[src/rtl/buffer_reader.sv]
// Read side of the UART receive ring buffer: fetches each newly written byte from the
// buffer RAM read port and offers it to the Morse encoder on a valid/ready handshake.
module buffer_reader #(
    parameter int ADDR_W     = 10,
    parameter int DATA_W     = 8,
    parameter int RD_LATENCY = 1
) (
    input  logic              clk,
    input  logic              rst,
    input  logic [ADDR_W-1:0] address_w,
    output logic [ADDR_W-1:0] address_r,
    output logic              rd_en,
    input  logic [DATA_W-1:0] data_r,
    output logic [DATA_W-1:0] tx_data,
    output logic              tx_valid,
    input  logic              tx_ready,
    input  logic              flush,
    output logic [ADDR_W-1:0] level,
    output logic              empty,
    output logic              overrun
);

    localparam int CNT_W = 2;
    localparam logic [CNT_W-1:0] LAT_CNT = CNT_W'(RD_LATENCY);

    typedef enum logic [1:0] {
        IDLE  = 2'd0,
        FETCH = 2'd1,
        HOLD  = 2'd2
    } state_t;

    state_t            state_q, state_d;
    logic [ADDR_W-1:0] rd_ptr_q, rd_ptr_d;
    logic [ADDR_W-1:0] address_w_q;
    logic [ADDR_W-1:0] addr_r_q, addr_r_d;
    logic              rd_en_q, rd_en_d;
    logic [DATA_W-1:0] tx_data_q, tx_data_d;
    logic              tx_valid_q, tx_valid_d;
    logic              overrun_q, overrun_d;
    logic [CNT_W-1:0]  cnt_q, cnt_d;

    logic              data_ok;
    logic              lap;

    assign level   = address_w - rd_ptr_q;
    assign empty   = (level == '0);
    // Writer moved this cycle and landed on the byte we last fetched: it has lapped us.
    assign lap     = (address_w != address_w_q) && (address_w == rd_ptr_q);
    // cnt_q counts FETCH cycles from the rd_en cycle; data_r is valid when it reaches the latency.
    assign data_ok = (cnt_q == LAT_CNT);

    assign address_r = addr_r_q;
    assign rd_en     = rd_en_q;
    assign tx_data   = tx_data_q;
    assign tx_valid  = tx_valid_q;
    assign overrun   = overrun_q;

    always_ff @(posedge clk) begin
        if (rst) begin
            state_q     <= IDLE;
            rd_ptr_q    <= '0;
            address_w_q <= '0;
            addr_r_q    <= '0;
            rd_en_q     <= 1'b0;
            tx_data_q   <= '0;
            tx_valid_q  <= 1'b0;
            overrun_q   <= 1'b0;
            cnt_q       <= '0;
        end else begin
            state_q     <= state_d;
            rd_ptr_q    <= rd_ptr_d;
            address_w_q <= address_w;
            addr_r_q    <= addr_r_d;
            rd_en_q     <= rd_en_d;
            tx_data_q   <= tx_data_d;
            tx_valid_q  <= tx_valid_d;
            overrun_q   <= overrun_d;
            cnt_q       <= cnt_d;
        end
    end

    always_comb begin
        state_d = state_q;
        if (flush) begin
            state_d = IDLE;
        end else begin
            case (state_q)
                IDLE:    if (!empty) state_d = FETCH;
                FETCH:   if (data_ok) state_d = HOLD;
                HOLD:    if (tx_valid_q && tx_ready) state_d = IDLE;
                default: state_d = IDLE;
            endcase
        end
    end

    always_comb begin
        rd_ptr_d   = rd_ptr_q;
        addr_r_d   = addr_r_q;
        rd_en_d    = 1'b0;
        tx_data_d  = tx_data_q;
        tx_valid_d = tx_valid_q;
        overrun_d  = overrun_q | lap;
        cnt_d      = cnt_q;
        if (flush) begin
            // Pre-edge address_w: a byte written in this same cycle is still read later.
            rd_ptr_d   = address_w;
            tx_valid_d = 1'b0;
            overrun_d  = 1'b0;
            cnt_d      = '0;
        end else begin
            case (state_q)
                IDLE: begin
                    if (!empty) begin
                        addr_r_d = rd_ptr_q + 1'b1;
                        rd_en_d  = 1'b1;
                        cnt_d    = '0;
                    end
                end
                FETCH: begin
                    if (data_ok) begin
                        tx_data_d  = data_r;
                        tx_valid_d = 1'b1;
                        rd_ptr_d   = addr_r_q;
                    end else begin
                        cnt_d = cnt_q + 1'b1;
                    end
                end
                HOLD: begin
                    if (tx_ready) tx_valid_d = 1'b0;
                end
                default: begin
                    tx_valid_d = 1'b0;
                end
            endcase
        end
    end

endmodule

[config.mk]
export PLATFORM = ihp-sg13g2
export DESIGN_NAME = buffer_reader
export DESIGN_NICKNAME = d
export VERILOG_FILES = /design/src/rtl/buffer_reader.sv
export SDC_FILE = /design/constraint.sdc
export NUM_CORES = 1
export LEC_CHECK = 0
export BUFFER_PORTS_ARGS = -buffer_cell sg13g2_buf_4
export CAP_MARGIN = 20
export CORE_AREA = 22 22 128 151
export DETAILED_ROUTE_END_ITERATION = 6
export DIE_AREA = 0 0 150 173
export PLACE_DENSITY = 0.65
export SLEW_MARGIN = 20
export SYNTH_ARGS = -nofsm -noshare
export SYNTH_HDL_FRONTEND = slang
export SYNTH_SLANG_ARGS = --single-unit
[constraint.sdc]
create_clock -name clk -period 1.9 [get_ports clk]
set_input_delay 0.38 -clock clk [delete_from_list [all_inputs] [get_ports clk]]
set_output_delay 0.38 -clock clk [all_outputs]
set_load 0.02 [all_outputs]
; Word level (Yosys, flattened, before mapping)
; Index checks and enable logic that the tools add are counted.
[op_classes]
n_addsub = 3
eq_ne = 10
n_mux = 14
bitwise_logic = 4
reduce_logical = 15
[op_table]
columns = cell, count
row1 = $mux 10, 3
row2 = $reduce_and 3->1, 5
row3 = $add 10x1->10 const B, 1
row4 = $eq 10x10->1, 1
row5 = $logic_not 10->1, 1
row6 = $mux 2, 5
row7 = $ne 10x10->1, 1
row8 = $ne 2x2->1 const B, 5
row9 = $sub 10x10->10, 1
row10 = $pmux 2 s3, 1
row11 = $reduce_bool 2->1, 3
row12 = $eq 2x1->1 const B, 2
row13 = $pmux 2 s2, 1
row14 = $mux 1, 3
row15 = $not 1->1, 3
row16 = $pmux 1 s3, 1
row17 = $reduce_or 3->1, 1
row18 = $add 2x1->2 const B, 1
row19 = $eq 2x2->1 const B, 1
row20 = $logic_and 1x1->1, 2
row21 = $logic_not 2->1, 1
row22 = $reduce_and 2->1, 1
row23 = $reduce_or 2->1, 1
row24 = $or 1x1->1, 1
[totals]
register_bits = 45
input_bits = 22
wordCells = 55

; Longest topological paths before layout
; Gate-level depths: netlist (run 1).
[logic_depth]
word_depth = 4
depth_mapped = 11
mapped_depth_nobuf = 9

; Least setup slack after synthesis (run 1)
; Ideal clock, no wire load.
[synth_path]
kind = input to output
from = input port address_w[4]
to = output port level[9]
t_arrival_ns = 1.483
path_slack_ns = 0.037
path_stages = 10
n_path_buf = 1
cell_sequence = buf_4 nor2b_1 nor3_1 a21o_1 or2_1 o21ai_1 nor2_1 o21ai_1 o21ai_1 xnor2_1
[synth_between]
elab_chain_cells = 1
[synth_rtl]
columns = item, line
row1 = "start, declared", 10  ; input logic [ADDR_W-1:0] address_w,
row2 = $sub 10x10->10, 45  ; assign level = address_w - rd_ptr_q;
row3 = "end, declared", 18  ; output logic [ADDR_W-1:0] level,
; Every way passes these cells.

; Worst setup path in the final report (run 1)
[layout_path]
from = register rd_ptr_q[0]
to = output port level[9]
[layout_between]
elab_chain_cells = 1
[layout_rtl]
columns = item, line
row1 = "start, declared", 33  ; logic [ADDR_W-1:0] rd_ptr_q, rd_ptr_d;
row2 = "start signal, assigned", 71  ; rd_ptr_q <= rd_ptr_d;
row3 = $sub 10x10->10, 45
; Every way passes these cells.

==> summary.md, run 1 <==
| Metric | Value |
|---|---|
| DR WL Metal4 | `approximately 500 um` |
| DR vias/cell | `5.42` |
| Final min period | `roughly 2000 ps` |
| Status | `finished with violations` |
| # IOs | `54` |
| Final #Nets | `around 560` |
| Largest net degree at the start of global routing | `9` |
| WHS Path Cells | `2` |
| Dpl ws | `-125 ps` |
| Vias in the first global route | `~3.0k` |
| Total power | `between 2 and 2.5 mW` |
| Routability congestion estimate | `about 0.54` |
| Tap cells | `0` |
| Tcrit/Tclk final | `1.04` |
| Max Cap Viol | `0` |
| Power density cells | `a little over 300 nW/um2` |
| Max-fanout violation count | `0` |
| Antenna cell count | `0` |
| CP Data Arrival Time | `about 1600 ps` |
| Worst-skew pair later-pin latency | `~240 ps` |
| Final Max Slew Viols | `0` |
| Remaining DRCs | `0` |
| Post-synthesis average cell area | `14.2 um2` |
| Skew final | `6.94 ps` |
| Share of layout cells above drive strength 1 | `0.159` |
| Reg-to-Reg End | `cnt_q[0]` |
| Worst Tran Pin Value | `~500 ps` |
| Die area | `between 20000 and 30000 um2` |
| Worst hold path class | `reg2reg` |
| Crit path launch type | `flop` |
| Die H | `approximately 170 um` |
| Crit. End Element | `output port` |
| Leakage Power | `418 nW` |
| FF+latch count, synth | `45` |
| Global-route wire length before repair | `18.5 mm` |
| Top layer in use | `Metal4` |
| RSZ-0062 raised after global routing | `yes` |
| # port buffers | `between 50 and 60` |
| Worst r2r src | `rd_ptr_q[1]` |
| WL final | `approximately 11 mm` |
| IR drop worst, VDD | `3.63 mV` |
| All-Layer GR Usage | `0.0631` |
| Root Driver | `buf_4` |
| Row Count | `33` |
| HP Start | `cnt_q[1]` |
| Clock Tree Buf Depth | `2` |
| Hold Fails Final Rpt | `0` |
| Synth Warn # | `1` |
| Fmax | `just over 0.5 GHz` |
| Worst Hold Path EP | `cnt_q[1]` |
| Metal3 Wirelength | `roughly 4.7 mm` |
| Worst-path clk slew | `about 50 ps` |
| Initial antenna violation count | `0` |
| Ys flop type | `dfrbpq_1` |
| WP data required | `around 1500 ps` |
| Initial Util | `0.395` |
| Num CTS Buffers | `9` |
| Post-CTS Hold Buffers | `0` |
| Max FO, Critical Path | `5` |
| TritonCTS clock tree | `done` |
| GR Overflow Total | `0` |
| Initial detailed-routing violation count | `195` |
| Via count | `~2.9k` |
| DR pass1 iterations | `4` |
| Routed wire length per instance | `21.4 um` |
| Area grow syn2layout | `33.3%` |
| Wire length on Metal2 | `between 6 and 7 mm` |
| Sinks on Clock Net | `45` |
| Max H-tree Level | `3` |
| Final ANT Viol Nets | `0` |
| Synthesized cell area | `5200 um2` |
| R2r setup slk | `70 ps` |
| DP HPWL | `slightly above 9 mm` |
| Failing checks | `negative setup slack` |
| FF-to-FF path depth | `13` |
| Kind of critical path | `reg2out` |
| Core area | `13200 um2` |
| Worst Setup Slack, final | `-71.7 ps` |
| Cells after Synth | `between 300 and 400` |
| Max_slew headroom | `0.799` |
| Sequential fraction of the synthesis area | `0.424` |
| Chip width | `about 150 um` |
| # setup viols final | `3` |
| Synth cell types | `30` |
==> flip-flops by register name, indices dropped and copies added, names as in the netlist <==
register and cells:
cnt_q 2, rd_en 1, address_w_q 10, address_r 10
tx_valid 1, state_q 2, overrun 1, tx_data 8
rd_ptr_q 10
==> cell families after synthesis <==
kind of cell | count (synthesis) | synth area share
and+or+nand+nor | 155 | 0.254
xor gates and xnor gates | 25 | 0.0698
AOI/OAI and AO/OA | 98 | 0.186
DFF | 45 | 0.424
buffers and inverters | 40 | 0.0541
muxes | 3 | 0.0105
other | 1 | 0.00140
==> cell type report <==
class | count | area [um2]
tie | 45 | 327
timing repair buffer | 128 | 1380
clock buffer | 9 | 131
multi-input combinational | 281 | 2740
sequential | 45 | 2210
inverter | 24 | 131
clock inverter | 3 | 16.3
fill | 810 | 6240
==> worst max-delay path: stages (launching register included) <==
cell and delay, ps:
dfrbpq_2 190, nor2b_2 140, a21o_1 150, a21o_1 120, or2_1 100, o21ai_1 70
buf_2 110, nor2_2 60, o21ai_1 60, o21ai_1 130, xnor2_1 120, buf_4 120
==> metrics by stage <==
stage                     setup TNS, ps  area [um2]  hold WS [ps]  std cells   util
after floorplan                       0        5520           256        411      -
after global placement             -198        6640           270        514  0.504
after detailed placement          -1010        6640           282        514  0.504
after CTS                          -138        6870           294        532  0.522
after global routing               -716        6930           295        535  0.526
final                              -162        6930           296        535  0.526
==> worst max-delay path by stage <==
stage                to  slack [ps]          from  cells after the start
6_report       level[9]         -70   rd_ptr_q[0]                     11
5_1_grt        level[9]        -200   rd_ptr_q[0]                     11
4_1_cts        level[9]         -70   rd_ptr_q[0]                     11
3_5_place_dp   cnt_q[0]        -130  address_w[1]                     12
3_3_place_gp   cnt_q[0]         -60  address_w[1]                     12
2_1_floorplan  level[9]          40  address_w[4]                     10
==> power breakdown <==
group	internal (mW)	switching, mW
combinational	0.175	0.184
clock	0.179	0.208
sequential	1.32	0.0217
total	1.68	0.414
==> metal layers <==
layer | GRT usage | vias up
Metal1 | - | 1570
Metal5 | 0 | -
Metal3 | 0.0916 | 78
Metal2 | 0.167 | 1250
Metal4 | 0.00191 | 0
==> timing repair <==
item / 4_1_cts / 5_1_grt
endpoints found under the setup margin: 4 / 9
pin swaps: 16 / 5
resized for setup: 7 / 9
setup buffers: 6 / 3
==> Yosys cell counts (2+ instances only) <==
cell / n / share of area
a21o_1: 10 / 0.024
a21oi_1: 48 / 0.084
a221oi_1: 5 / 0.014
a22oi_1: 5 / 0.010
and2_1: 6 / 0.010
and4_1: 4 / 0.011
buf_1: 11 / 0.015
buf_2: 2 / 0.0035
buf_4: 2 / 0.0056
dfrbpq_1: 45 / 0.42
inv_1: 24 / 0.025
mux2_1: 3 / 0.010
nand2_1: 38 / 0.053
nand2b_1: 11 / 0.019
nand3_1: 2 / 0.0035
nand4_1: 3 / 0.0063
nor2_1: 40 / 0.056
nor2b_1: 22 / 0.038
nor2b_2: 3 / 0.0073
nor3_1: 12 / 0.021
nor4_1: 7 / 0.015
o21ai_1: 29 / 0.051
or2_1: 5 / 0.0087
xnor2_1: 10 / 0.028
xor2_1: 15 / 0.042
==> placed cells by master, fill, tap and decap left out, types with 2 or more instances in the layout <==
| master | instances |
|---|---|
| buf_1 | 65 |
| buf_4 | 60 |
| a21oi_1 | 48 |
| tiehi | 45 |
| dfrbpq_1 | 41 |
| nor2_1 | 39 |
| nand2_1 | 38 |
| o21ai_1 | 29 |
| inv_1 | 27 |
| nor2b_1 | 22 |
| xor2_1 | 15 |
| nand2b_1 | 11 |
| xnor2_1 | 10 |
| a21o_1 | 10 |
| nor3_1 | 10 |
| buf_2 | 8 |
| nor4_1 | 6 |
| a221oi_1 | 5 |
| or2_1 | 5 |
| and2_1 | 5 |
| a22oi_1 | 5 |
| and4_1 | 4 |
| buf_8 | 4 |
| dfrbpq_2 | 4 |
| nor2b_2 | 3 |
| nand4_1 | 3 |
| mux2_1 | 3 |
| nor3_2 | 2 |
| nand3_1 | 2 |
Power figures use the tool's default switching activity.
==> run 2, diff against run 1 <==
--- a/config.mk
+++ b/config.mk
@@ -11,6 +11,7 @@
 export DETAILED_ROUTE_END_ITERATION = 6
 export DIE_AREA = 0 0 150 173
 export PLACE_DENSITY = 0.65
+export SETUP_SLACK_MARGIN = 0.1
 export SLEW_MARGIN = 20
 export SYNTH_ARGS = -nofsm -noshare
 export SYNTH_HDL_FRONTEND = slang
==> run 2 against run 1 <==
Against the previous run: critical path type is now in2out; setup slack worse by 28 ps; cell count increased by 3.4%; largest cell class unchanged; combinational power rose by 13%; sequential power hardly changed; global-route usage barely moved; the run still ends with negative setup slack unresolved; clock power is 1% higher; register-to-register slack lost 40 ps.
==> summary.md, run 2 (same netlist as run 1, synthesis figures left out) <==
| Metric | Value |
|---|---|
| Core area | `13200 um2 (unchanged)` |
| Tcrit/Tclk final | `1.05 (was 1.04)` |
| Sinks on Clock Net | `45 (unchanged)` |
| WP data required | `1520 ps (about the same)` |
| Total power | `2.14 mW (was 2.09 mW)` |
| Final #Nets | `574 (was 556)` |
| Routability congestion estimate | `0.525 (was 0.540)` |
| Post-route core utilization | `0.557 (was 0.526)` |
| Antenna cell count | `0 (unchanged)` |
| NetSw | `441 uW (was 414 uW)` |
| Die H | `173 um (unchanged)` |
| Worst-skew pair later-pin latency | `230 ps (was 240 ps)` |
| Root Driver | `buf_4 (unchanged)` |
| RSZ-0062 raised after global routing | `yes (unchanged)` |
| Skew final | `4.76 ps (was 6.94 ps)` |
| Crit path launch type | `primary input (was flop)` |
| Max_slew headroom | `0.789 (was 0.799)` |
| Leakage Power | `406 nW (was 418 nW)` |
| CP Data Arrival Time | `1620 ps (was 1590 ps)` |
| GR Layer Usage Metal2 | `0.165 (was 0.167)` |
| Vias in the first global route | `3002 (was 2973)` |
| IR drop worst, VDD | `3.47 mV (was 3.63 mV)` |
| Hold Fails Final Rpt | `0 (unchanged)` |
| Kind of critical path | `in2out (was reg2out)` |
| # setup viols final | `6 (was 3)` |
| GR Overflow Total | `0 (unchanged)` |
| DR vias/cell | `5.28 (was 5.42)` |
| Power share of the clock group | `0.183 (was 0.185)` |
| Initial detailed-routing violation count | `126 (was 195)` |
| Most frequent cells in the layout | `buf_1, buf_4, tiehi (was buf_1, buf_4, a21oi_1)` |
| Max FO, Critical Path | `4 (was 5)` |
| Fmax | `0.500 GHz (was 0.507 GHz)` |
| Chip width | `150 um (unchanged)` |
| Row Count | `33 (unchanged)` |
| Routed wire length per instance | `21.5 um (was 21.4 um)` |
| TritonCTS clock tree | `done (unchanged)` |
| DR pass1 iterations | `4 (unchanged)` |
| Remaining DRCs | `0 (unchanged)` |
| Global-route wire length before repair | `18.5 mm (about the same)` |
| Max Cap Viol | `0 (unchanged)` |
| Worst Tran Pin Value | `529 ps (was 505 ps)` |
| Commonest non-fill, non-tap cell in the layout | `buf_1 (unchanged)` |
| Most Crowded Layer GR | `Metal2 (unchanged)` |
| Worst hold path class | `reg2reg (unchanged)` |
| Final Max Slew Viols | `0 (unchanged)` |
| DP HPWL | `9.33 mm (was 9.31 mm)` |
| Failing checks | `negative setup slack (unchanged)` |
| Clock Tree Buf Depth | `2 (unchanged)` |
| Area grow syn2layout | `41.1% (was 33.3%)` |
| Worst-path clk slew | `40 ps (was 50 ps)` |
| WL final | `11.9 mm (was 11.4 mm)` |
| Largest net degree at the start of global routing | `9 (unchanged)` |
| Num CTS Buffers | `9 (unchanged)` |
| Initial Util | `0.395 (unchanged)` |
| Max-fanout violation count | `0 (unchanged)` |
| Max H-tree Level | `3 (unchanged)` |
| Status | `finished with violations (unchanged)` |
| Tap cells | `0 (unchanged)` |
| GR Layer Usage Metal3 | `0.0946 (was 0.0916)` |
| # IOs | `54 (unchanged)` |
| Initial antenna violation count | `0 (unchanged)` |
| All-Layer GR Usage | `0.0631 (about the same)` |
| Hold_ws | `305 ps (was 296 ps)` |
| Worst Setup Slack, final | `-99.4 ps (was -71.7 ps)` |
| Share of layout cells above drive strength 1 | `0.217 (was 0.159)` |
| Via count | `2920 (was 2898)` |
| Metal4 usage | `0 (was 0.00191)` |
| Post-CTS Hold Buffers | `0 (unchanged)` |
| Power density cells | `292 nW/um2 (was 302 nW/um2)` |
| Comb pwr share | `0.189 (was 0.172)` |
| Flop pwr share | `0.628 (was 0.643)` |
| Die area | `26000 um2 (unchanged)` |
| Internal power | `1.70 mW (was 1.68 mW)` |
| Switching Fraction | `0.206 (was 0.198)` |
| Final ANT Viol Nets | `0 (unchanged)` |
| # port buffers | `53 (unchanged)` |
| Crit. End Element | `output port (unchanged)` |
| Final min period | `2000 ps (was 1970 ps)` |
run 2: changes by cell type in the layout (fill, tap and decap cells not counted), moves of 3 or more:
cell and change:
a21oi_2 +12, nor3_1 -4, buf_8 +8, inv_1 -3
nor3_2 +4, inv_2 +3, a21oi_1 -12, buf_1 +11
run 2: layout make-up:
class,instances,area (um2)
sequential,45,2210
multi-input combinational,281,2880
clock buffer,9,131
timing repair buffer,146,1630
inverter,24,136
tie,45,327
clock inverter,3,16.3
fill,762,5840
run 2: critical path, stage by stage:
cell	delay [ps]
buf_4	80
nand2b_1	80
buf_1	80
a221oi_1	170
o21ai_1	140
buf_1	90
buf_1	60
buf_1	60
buf_1	70
buf_1	70
buf_1	80
nand2_2	40
xor2_1	100
buf_4	110
run 2: what timing repair did:
action,4_1_cts,5_1_grt
resized for setup,21,39
setup buffers,19,5
endpoints found under the setup margin,10,23
pin swaps,18,26
run 2: path summary, 6_finish.rpt:
kind / slack (ps) / to / startpoint / cells past startpoint
worst max-delay path: -100 / level[4] / address_w[1] / 14
worst max register to register: 30 / address_r[4] / rd_ptr_q[1] / 14
worst min-delay path: 300 / tx_data[3] / tx_data[3] / 2
worst min register to register: 300 / tx_data[3] / tx_data[3] / 2
run 2: power groups by stage:
stage,registers [mW],logic [mW],clock network (mW)
global route,1.35,0.443,0.438
CTS,1.35,0.377,0.405
finish,1.35,0.405,0.392
detailed placement,1.36,0.347,0
floorplan,1.36,0.188,0
global placement,1.36,0.343,0
run 2: through the flow:
| stage | setup TNS [ps] | setup slack, ps | instances | area (um2) |
|---|---|---|---|---|
| 6_report | -428 | -99.4 | 553 | 7340 |
| 5_1_grt | -2020 | -252 | 553 | 7340 |
| 4_1_cts | -197 | -56.9 | 548 | 7060 |
| 3_5_place_dp | -1020 | -152 | 517 | 6660 |
| 3_3_place_gp | -478 | -101 | 517 | 6660 |
| 2_1_floorplan | 0 | 73.0 | 411 | 5560 |
run 2: routing by layer:
metal   vias up  wire length [um]
Metal5        -                 0
Metal4        0               237
Metal3       49              4930
Metal2     1270              6720
Metal1     1601                 -
